$ cat src/rtl/led_pwm_pkg.sv
// Shared types and helpers for the multi-channel PWM LED fader.
package led_pwm_pkg;

    typedef enum logic [1:0] {
        MODE_OFF     = 2'b00,
        MODE_STATIC  = 2'b01,
        MODE_FADE    = 2'b10,
        MODE_BREATHE = 2'b11
    } mode_e;

    typedef enum logic {
        DIR_UP   = 1'b0,
        DIR_DOWN = 1'b1
    } dir_e;

    // Index width that never collapses to zero bits for a count of one.
    function automatic int unsigned clog2_min1(input int unsigned n);
        return (n > 1) ? $clog2(n) : 1;
    endfunction

endpackage

$ cat src/rtl/led_pwm_channel.sv
// One PWM channel: mode/target/shadow/active duty and its registered output.
// Optional gamma correction of the loaded duty when PWM_GAMMA_EN is defined.
module led_pwm_channel
    import led_pwm_pkg::*;
#(
    parameter int WIDTH = 8
) (
    input  logic             clk,
    input  logic             rst_n,
    input  logic [WIDTH-1:0] i_cnt,
    input  logic             i_period_end,
    input  logic             i_fade_tick,
    input  logic             i_wr_stb,
    input  mode_e            i_wr_mode,
    input  logic [WIDTH-1:0] i_wr_duty,
    output logic             o_pwm,
    output logic             o_fade_done
);

    mode_e            r_mode;
    dir_e             r_dir;
    logic [WIDTH-1:0] r_target;
    logic [WIDTH-1:0] r_shadow;
    logic [WIDTH-1:0] r_active;
    logic             r_pend;
    logic             r_pwm;
    logic             r_done;

    logic [WIDTH-1:0] w_shadow_nxt;
    dir_e             w_dir_nxt;
    logic             w_pend_nxt;
    logic             w_done_nxt;
    logic [WIDTH-1:0] w_load_duty;

`ifdef PWM_GAMMA_EN
    logic [2*WIDTH-1:0] w_square;

    assign w_square    = {{WIDTH{1'b0}}, r_shadow} * {{WIDTH{1'b0}}, r_shadow};
    assign w_load_duty = w_square[2*WIDTH-1:WIDTH];
`else
    assign w_load_duty = r_shadow;
`endif

    always_comb begin
        // NOTE: every next-state signal gets a default first; a path that
        // leaves one unassigned would infer a latch.
        w_shadow_nxt = r_shadow;
        w_dir_nxt    = r_dir;
        w_pend_nxt   = r_pend;
        w_done_nxt   = 1'b0;
        case (r_mode)
            MODE_OFF:    w_shadow_nxt = '0;
            MODE_STATIC: w_shadow_nxt = r_target;
            MODE_FADE: begin
                if (i_fade_tick && r_pend) begin
                    if (r_shadow < r_target) begin
                        w_shadow_nxt = r_shadow + 1'b1;
                    end else if (r_shadow > r_target) begin
                        w_shadow_nxt = r_shadow - 1'b1;
                    end
                    if (w_shadow_nxt == r_target) begin
                        w_done_nxt = 1'b1;
                        w_pend_nxt = 1'b0;
                    end
                end
            end
            MODE_BREATHE: begin
                // Above a lowered peak the shadow walks down into range first.
                if (i_fade_tick) begin
                    if (r_target == '0) begin
                        w_shadow_nxt = '0;
                    end else if (r_shadow > r_target) begin
                        w_shadow_nxt = r_shadow - 1'b1;
                    end else if (r_dir == DIR_UP) begin
                        if (r_shadow < r_target) begin
                            w_shadow_nxt = r_shadow + 1'b1;
                        end else begin
                            w_shadow_nxt = r_shadow - 1'b1;
                            w_dir_nxt    = DIR_DOWN;
                        end
                    end else begin
                        if (r_shadow > '0) begin
                            w_shadow_nxt = r_shadow - 1'b1;
                        end else begin
                            w_shadow_nxt = r_shadow + 1'b1;
                            w_dir_nxt    = DIR_UP;
                        end
                    end
                end
            end
            default: ;
        endcase
    end

    always_ff @(posedge clk) begin
        if (!rst_n) begin
            // NOTE: all channel state is reset, not only the outputs, so a
            // reset mid-fade cannot leave a pending fade_done behind.
            r_mode   <= MODE_OFF;
            r_dir    <= DIR_UP;
            r_target <= '0;
            r_shadow <= '0;
            r_active <= '0;
            r_pend   <= 1'b0;
            r_pwm    <= 1'b0;
            r_done   <= 1'b0;
        end else begin
            // NOTE: non-blocking assignments make every flop sample pre-edge
            // values, independent of statement order.
            r_pwm <= (i_cnt < r_active);
            if (i_period_end) begin
                r_active <= w_load_duty;
            end
            if (i_wr_stb) begin
                r_mode   <= i_wr_mode;
                r_target <= i_wr_duty;
                r_dir    <= DIR_UP;
                r_pend   <= (i_wr_mode == MODE_FADE);
                r_done   <= 1'b0;
                if (i_wr_mode == MODE_OFF) begin
                    r_shadow <= '0;
                end else if (i_wr_mode == MODE_STATIC) begin
                    r_shadow <= i_wr_duty;
                end
            end else begin
                r_shadow <= w_shadow_nxt;
                r_dir    <= w_dir_nxt;
                r_pend   <= w_pend_nxt;
                r_done   <= w_done_nxt;
            end
        end
    end

    assign o_pwm       = r_pwm;
    assign o_fade_done = r_done;

endmodule

$ cat src/rtl/led_pwm_fader.sv
// Multi-channel PWM LED fader: shared period counter, fade prescaler and
// config write decode. Define PWM_GAMMA_EN for gamma-corrected duty.
module led_pwm_fader
    import led_pwm_pkg::*;
#(
    parameter int CHANNELS = 3,
    parameter int WIDTH    = 8,
    parameter int FADE_DIV = 4
) (
    input  logic                                clk,
    input  logic                                rst_n,
    input  logic                                cfg_valid,
    output logic                                cfg_ready,
    input  logic [clog2_min1(CHANNELS)-1:0]     cfg_chan,
    input  mode_e                               cfg_mode,
    input  logic [WIDTH-1:0]                    cfg_duty,
    output logic [CHANNELS-1:0]                 pwm_out,
    output logic [CHANNELS-1:0]                 fade_done
);

    localparam int CHAN_W = clog2_min1(CHANNELS);
    localparam int PRE_W  = clog2_min1(FADE_DIV);

    logic [WIDTH-1:0]    r_cnt;
    logic [PRE_W-1:0]    r_pre;
    logic                r_cfg_ready;

    logic                w_period_end;
    logic                w_fade_tick;
    logic                w_accept;
    logic [CHANNELS-1:0] w_wr_stb;

    assign w_period_end = (r_cnt == {WIDTH{1'b1}});
    assign w_fade_tick  = w_period_end && (r_pre == PRE_W'(FADE_DIV - 1));
    assign w_accept     = cfg_valid && r_cfg_ready;
    assign cfg_ready    = r_cfg_ready;

    always_ff @(posedge clk) begin
        if (!rst_n) begin
            r_cnt       <= '0;
            r_pre       <= '0;
            r_cfg_ready <= 1'b0;
        end else begin
            r_cnt       <= r_cnt + 1'b1;
            r_cfg_ready <= 1'b1;
            if (w_period_end) begin
                r_pre <= w_fade_tick ? '0 : r_pre + 1'b1;
            end
        end
    end

    // Out-of-range channel indices match no strobe and are simply dropped.
    for (genvar gi = 0; gi < CHANNELS; gi++) begin : g_chan
        assign w_wr_stb[gi] = w_accept && (cfg_chan == CHAN_W'(gi));

        led_pwm_channel #(
            .WIDTH (WIDTH)
        ) u_chan (
            .clk          (clk),
            .rst_n        (rst_n),
            .i_cnt        (r_cnt),
            .i_period_end (w_period_end),
            .i_fade_tick  (w_fade_tick),
            .i_wr_stb     (w_wr_stb[gi]),
            .i_wr_mode    (cfg_mode),
            .i_wr_duty    (cfg_duty),
            .o_pwm        (pwm_out[gi]),
            .o_fade_done  (fade_done[gi])
        );
    end

endmodule

$ cat config.mk
export PLATFORM = ihp-sg13g2
export DESIGN_NAME = led_pwm_fader
export DESIGN_NICKNAME = d
export VERILOG_FILES = /design/src/rtl/led_pwm_pkg.sv /design/src/rtl/led_pwm_channel.sv /design/src/rtl/led_pwm_fader.sv
export SDC_FILE = /design/constraint.sdc
export NUM_CORES = 1
export LEC_CHECK = 0
export BUFFER_PORTS_ARGS = -buffer_cell sg13g2_buf_4
export CAP_MARGIN = 25
export CORE_ASPECT_RATIO = 0.75
export CORE_MARGIN = 30
export CORE_UTILIZATION = 60
export CTS_CLUSTER_SIZE = 6
export DETAILED_ROUTE_END_ITERATION = 8
export GPL_ROUTABILITY_DRIVEN = 0
export GPL_TIMING_DRIVEN = 1
export PLACE_DENSITY = 0.78
export SYNTH_ARGS = -nofsm -noshare
export SYNTH_HDL_FRONTEND = slang
export SYNTH_SLANG_ARGS = --single-unit
export TNS_END_PERCENT = 30
$ cat constraint.sdc
create_clock -name clk -period 2.75 [get_ports clk]
set_input_delay 0.275 -clock clk [delete_from_list [all_inputs] [get_ports clk]]
set_output_delay 0.275 -clock clk [all_outputs]
set_load 0.005 [all_outputs]
; ---- After elaboration in Yosys (flattened, before gate mapping)
; Index checks and enable logic that the tools add are counted.
[word_totals]
register_bits = 101
in_bits = 15
output_inout_bits = 7
wordCells = 194
[classes]
n_addsub = 8
order_cmp = 12
eq_ne = 27
n_mux = 67
bitwise = 13
n_reduce_logical = 40
[ops]
columns = cell, count
row1 = $mux W8, 38
row2 = $pmux W8 S4, 3
row3 = $lt A8 B8 Y1, 6
row4 = $add A8 B1 Y8 const B, 4
row5 = $mux W1, 25
row6 = $eq A8 B8 Y1, 3
row7 = $gt A8 B1 Y1 const B, 3
row8 = $gt A8 B8 Y1, 3
row9 = $logic_not A8 Y1, 3
row10 = $sub A8 B1 Y8 const B, 3
row11 = $eq A2 B2 Y1 const B, 9
row12 = $reduce_and A3 Y1, 6
row13 = $reduce_bool A2 Y1, 9
row14 = $not A1 Y1, 13
row15 = $ne A3 B1 Y1 const B, 4
row16 = $reduce_and A4 Y1, 3
row17 = $reduce_or A4 Y1, 3
row18 = $eq A2 B1 Y1 const B, 5
row19 = $logic_not A2 Y1, 5
row20 = $ne A3 B3 Y1 const B, 3
row21 = $eq A8 B8 Y1 const B, 1
row22 = $logic_and A1 B1 Y1, 8
row23 = $ne A3 B2 Y1 const B, 2
row24 = $reduce_or A2 Y1, 3
row25 = 2 further kinds, 2

; ---- Depth between registers and ports, before layout
[logic_depth]
word_depth = 10
depth_mapped = 14
depth_no_buf = 10

; ---- Modules after synthesis
; A second synthesis with hierarchy kept.
[unflattened]
hier_cells = 1208
hier_area_um2 = 15530.1
[by_module_without_submodules]
columns = mod, instances, cells_per_inst, area_each_um2, seq_area_each_um2
row1 = led_pwm_channel (g_chan[0].u_chan ...), 2, 382, 4835.0, 1469.7
row2 = led_pwm_channel (g_chan[2].u_chan), 1, 389, 4889.4, 1469.7
row3 = led_pwm_fader, 1, 55, 970.7, 538.9

; ---- Worst setup path before layout
; OpenSTA, ideal clock, no wires.
[synth_path]
path_kind = register to register
start = register g_chan[2].u_chan.r_shadow[6]
end = register g_chan[2].u_chan.r_done
setup_time_ns = 0.118
arrival_time_ns = 1.701
t_required_ns = 2.632
slack_ns = 0.930
path_stages_with_launch = 13
n_path_buf = 2
synth_period_minus_slack_ns = 1.820
cell_sequence = dfrbpq_1 > buf_2 > xor2_1 > nor4_1 > inv_1 > a21o_1 > buf_2 > nand2_2 > mux2_1 > xor2_1 > or4_1 > nor4_2 > and3_1
[synth_between]
elab_chain_cells = 7
elab_cells_between_ends = 10
cone_classes = add/sub: 2 / order compare: 2 / eq/ne: 1 / mux: 5
[synth_rtl]
columns = item, line_no
row1 = start: declaration, led_pwm_channel.sv:23  ; logic [WIDTH-1:0] r_shadow;
row2 = start signal: assignment, led_pwm_channel.sv:123  ; r_shadow <= i_wr_duty;
row3 = start signal: assignment, led_pwm_channel.sv:126  ; r_shadow <= w_shadow_nxt;
row4 = $sub A8 B1 Y8 / $gt A8 B8 Y1 (equally long branches), "led_pwm_channel.sv:59, led_pwm_channel.sv:58"
row5 = $mux W8, led_pwm_channel.sv:58  ; end else if (r_shadow > r_target) begin
row6 = $mux W8 (*), led_pwm_channel.sv:56  ; if (r_shadow < r_target) begin
row7 = $mux W8 (*), led_pwm_channel.sv:55  ; if (i_fade_tick && r_pend) begin
row8 = $mux W8 (*), led_pwm_channel.sv:51  ; case (r_mode)
row9 = $eq A8 B8 Y1 (*), led_pwm_channel.sv:61  ; if (w_shadow_nxt == r_target) begin
row10 = $mux W1 (*), led_pwm_channel.sv:61
row11 = end signal: assignment, led_pwm_channel.sv:129  ; r_done <= w_done_nxt;
row12 = end: declaration, led_pwm_channel.sv:27  ; logic r_done;
; Mark *: on every way between the ends. The rest lies on a longest branch, timed or not. The select of a mux whose other input is x is not followed.
; A chain may end at the register's enable or synchronous reset.

; ---- Worst setup path in the final report
[layout_path]
start = register g_chan[1].u_chan.r_shadow[2]
end = register g_chan[1].u_chan.r_shadow[2]
[layout_between]
elab_chain_cells = 8
elab_cells_between_ends = 18
cone_classes = add/sub: 2 / order compare: 3 / mux: 13
[layout_rtl]
columns = item, line_no
row1 = start: declaration, led_pwm_channel.sv:23
row2 = start signal: assignment, led_pwm_channel.sv:123
row3 = start signal: assignment, led_pwm_channel.sv:126
row4 = "$sub A8 B1 Y8, or another cell as far along", -
row5 = "$mux W8, on equally long branches", "led_pwm_channel.sv:75, led_pwm_channel.sv:82, led_pwm_channel.sv:58"
row6 = "$mux W8, on equally long branches", "led_pwm_channel.sv:74, led_pwm_channel.sv:56"
row7 = "$mux W8, on equally long branches", "led_pwm_channel.sv:72, led_pwm_channel.sv:55"
row8 = "$mux W8, on equally long branches", "led_pwm_channel.sv:70, led_pwm_channel.sv:51"
row9 = "$mux W8, on equally long branches", "led_pwm_channel.sv:69, led_pwm_channel.sv:55"
row10 = $pmux W8 S4 (*), led_pwm_channel.sv:51
row11 = $mux W8 (*), led_pwm_channel.sv:114  ; if (i_wr_stb) begin
; Marks and branches as above.

==> reports/results.tsv <==
stage	metric	value	unit
timing	grt_setup_unrepaired	no	
clock_tree	cts_htree_levels	4	
critical_path	regToRegSetupSlack	0.37	ns
timing	fin_crit	2.38	ns
timing	drv_fanout	1	
critical_path	cp.arrival	2.53	ns
timing	fin_skew	0.00871	ns
critical_path	crit_path_cell_trace	inv_1, a221oi_1, a21o_1, a221oi_1, buf_1, nand2_1, o21ai_1, a22oi_1, a221oi_1, nor2_1, o21ai_1	
floorplan	die_x	245	um
synthesis	yosys_warnings	1	
grt	grt_pass1_vias	8345	
pwr	p_leak	594	nW
timing	final-hold-violation-count	0	
critical_path	cp_top_family	compound AO/OA/AOI/OAI gates	
routing	wirelength	34.8	mm
placement	hpwl	27.1	mm
floorplan	fp-row-count	36	
critical_path	slowest_stage	a221oi_1	
critical_path	r2r-start	g_chan[1].u_chan.r_shadow[2]	
grt	grt_pass1_wl	54.9	mm
routing	vias	8348	
routing	firstDrtPassIters	5	
critical_path	cp_max_fo	8	
synthesis	synth-main-ff-cell	dfrbpq_1	
cells_and_area	final_common_cell	nand2_1	
critical_path	crit_top_cell	a221oi_1	
clock_tree	cts_tree	done	
cells_and_area	layout_common_cells	131 x nand2_1, 115 x a21oi_1, 101 x dfrbpq_1, 101 x tiehi, 99 x o21ai_1	
critical_path	crit_type	reg2reg	
timing	setup_ws	0.372	ns
critical_path	crit_buf_inv	2	
placement	dp_slack	0.457	ns
grt	grt_max_degree	17	
timing	setup_violations	0	
critical_path	ff2ff_path_depth	11	
timing	max_slew_margin	77.8	%
timing	timing.setup.tns	0	ns
routing	antenna_left	0	
clock_tree	insertion_delay	0.30	ns
clock_tree	cts_hold_buf	0	
timing	tightestPinTransition	0.557	ns
placement	io_buffer_count	21	
outcome	failed_checks	fanout limit	
floorplan	fp.dieArea	0.0486	sq mm
critical_path	max_stage_delay	0.47	ns
routing	wl_metal3	17.9	mm
pwr	powerDensity	248	mW/mm^2
synthesis	synthCells	1179	
clock_tree	numClockSinks	101	
cells_and_area	fin_nets	1288	
synthesis	synth_area	0.0154	sq mm
timing	finalMaxSlewViolations	0	
grt	grt_overflow_total	0	
cells_and_area	drive_above_1_share	4.84	%
synthesis	syn_area_per_cell	13.0	sq um
flow_run	cap_viol_max_count	0	
timing	min_period_over_period	86.5	%
hold_path	whs_path_depth	1	
pwr	ir_drop	7990	uV
clock_tree	post-cts-setup-buffers	0	
routing	wl_metal4	1.56	mm
clock_tree	clockBufferDepth	2	
routing	drt-metal2-wl	15.1	mm
routing	drtIter0Drc	656	
routing	viasPerCell	6.51	
grt	track_usage	9.38	%
timing	max_freq	0.421	GHz
synthesis	ys_seq_area_share	32.2	%
critical_path	cp-start-kind	flip-flop	
floorplan	die_y	199	um
cells_and_area	synthToLayoutAreaGrowth	8.79	%
hold_path	hold_end	cfg_ready	
critical_path	r2r_end	g_chan[1].u_chan.r_shadow[2]	
hold_path	hold_path.class	in2reg	
cells_and_area	antenna_cells	0	
routing	avgRoutedWirePerCell	27.1	um
synthesis	synthDistinctLibCells	38	
clock_tree	clk_pin_slew	0.03	ns
clock_tree	cts_root_buf	buf_8	
routing	drc	0	
floorplan	core_area	0.0251	sq mm
critical_path	crit_path_end_kind	flip-flop	
outcome	status	complete, but fails checks	
synthesis	ys_ff_latch	101	
critical_path	critPathRequiredTime	2.90	ns
hold_path	min_from	rst_n	
floorplan	start_util	61.3	%
floorplan	nWellTaps	0	
clock_tree	cts_buffers	17	
clock_tree	cts-resized-gates	0	
grt	antenna_found_initial	0	
floorplan	io_pins	22	
## area by class of cell
cell class              count  area (sq um)
clock buffers              17           749
clock inverters            11          59.9
fillers                  1318          8350
inverters                  41           227
multi-input cells         909          9120
flip-flops and latches    101          4950
tie cells                 101           733
repair buffers            102           893
## sequential cells by signal (all words and copies together) (netlist names)
name / cells
g_chan.u_chan.r_pend: 3
g_chan.u_chan.r_shadow: 24
g_chan.u_chan.r_mode: 6
cfg_ready: 1
g_chan.u_chan.o_pwm: 3
r_cnt: 8
g_chan.u_chan.o_fade_done: 3
g_chan.u_chan.r_active: 24
r_pre: 2
g_chan.u_chan.r_target: 24
g_chan.u_chan.r_dir: 3
## power breakdown
group	internal (mW)	switching [mW]	total (mW)
combinational	0.282	0.464	0.746
clock	0.883	0.467	1.35
sequential	2.02	0.0296	2.05
## worst max path at each step
stage,from,end,cells after the start
after CTS,g_chan[1].u_chan.r_shadow[2],g_chan[1].u_chan.r_shadow[2],11
after global routing,g_chan[1].u_chan.r_shadow[2],g_chan[1].u_chan.r_shadow[2],11
final,g_chan[1].u_chan.r_shadow[2],g_chan[1].u_chan.r_shadow[2],11
after global placement,g_chan[1].u_chan.r_shadow[2],g_chan[1].u_chan.r_shadow[2],11
after detailed placement,g_chan[1].u_chan.r_shadow[2],g_chan[1].u_chan.r_shadow[2],11
after floorplan,g_chan[2].u_chan.r_shadow[6],g_chan[2].u_chan.o_fade_done,12
## metrics by stage
step	cells	hold WS [ns]	power, mW	area [sq um]	utilization (%)
3_5_place_dp	1254	0.306	2.78	15900	63.5
5_1_grt	1282	0.0689	4.28	16700	66.7
6_report	1282	0.103	4.15	16700	66.7
4_1_cts	1282	0.0838	4.13	16700	66.7
2_1_floorplan	1279	0.282	2.64	16100	-
3_3_place_gp	1254	0.299	2.77	15900	63.5
## synth_stat cells, types with 42 or more instances
library cell	count	share of area, %
nand2_1	131	6.2
a21oi_1	115	6.8
dfrbpq_1	101	32
o21ai_1	99	5.8
nor2_1	93	4.4
buf_1	92	4.3
nand2b_1	52	3.1
nor2b_1	44	2.6
a221oi_1	43	4.1
nand3_1	42	2.5
## cell families (layout without fill, tap and decap cells)
group / Yosys count / after routing / share of synthesized area, %
compound gates: 308 / 308 / 20.6
xor+xnor: 63 / 63 / 5.95
buf+inv: 168 / 171 / 8.47
flops: 101 / 101 / 32.2
mux: 28 / 28 / 3.30
other cells: 1 / 101 / 0.0472
simple gates: 510 / 510 / 29.4
## layer usage
metal | GRT usage (%) | share of wire [%] | up-vias
Metal1 | - | - | 4205
Metal2 | 20.2 | 44 | 3800
Metal3 | 17.3 | 51 | 329
Metal4 | 0.144 | 4.5 | 14
Metal5 | 0.147 | 0.58 | -
No activity file was read; power rests on OpenSTA's default activity.
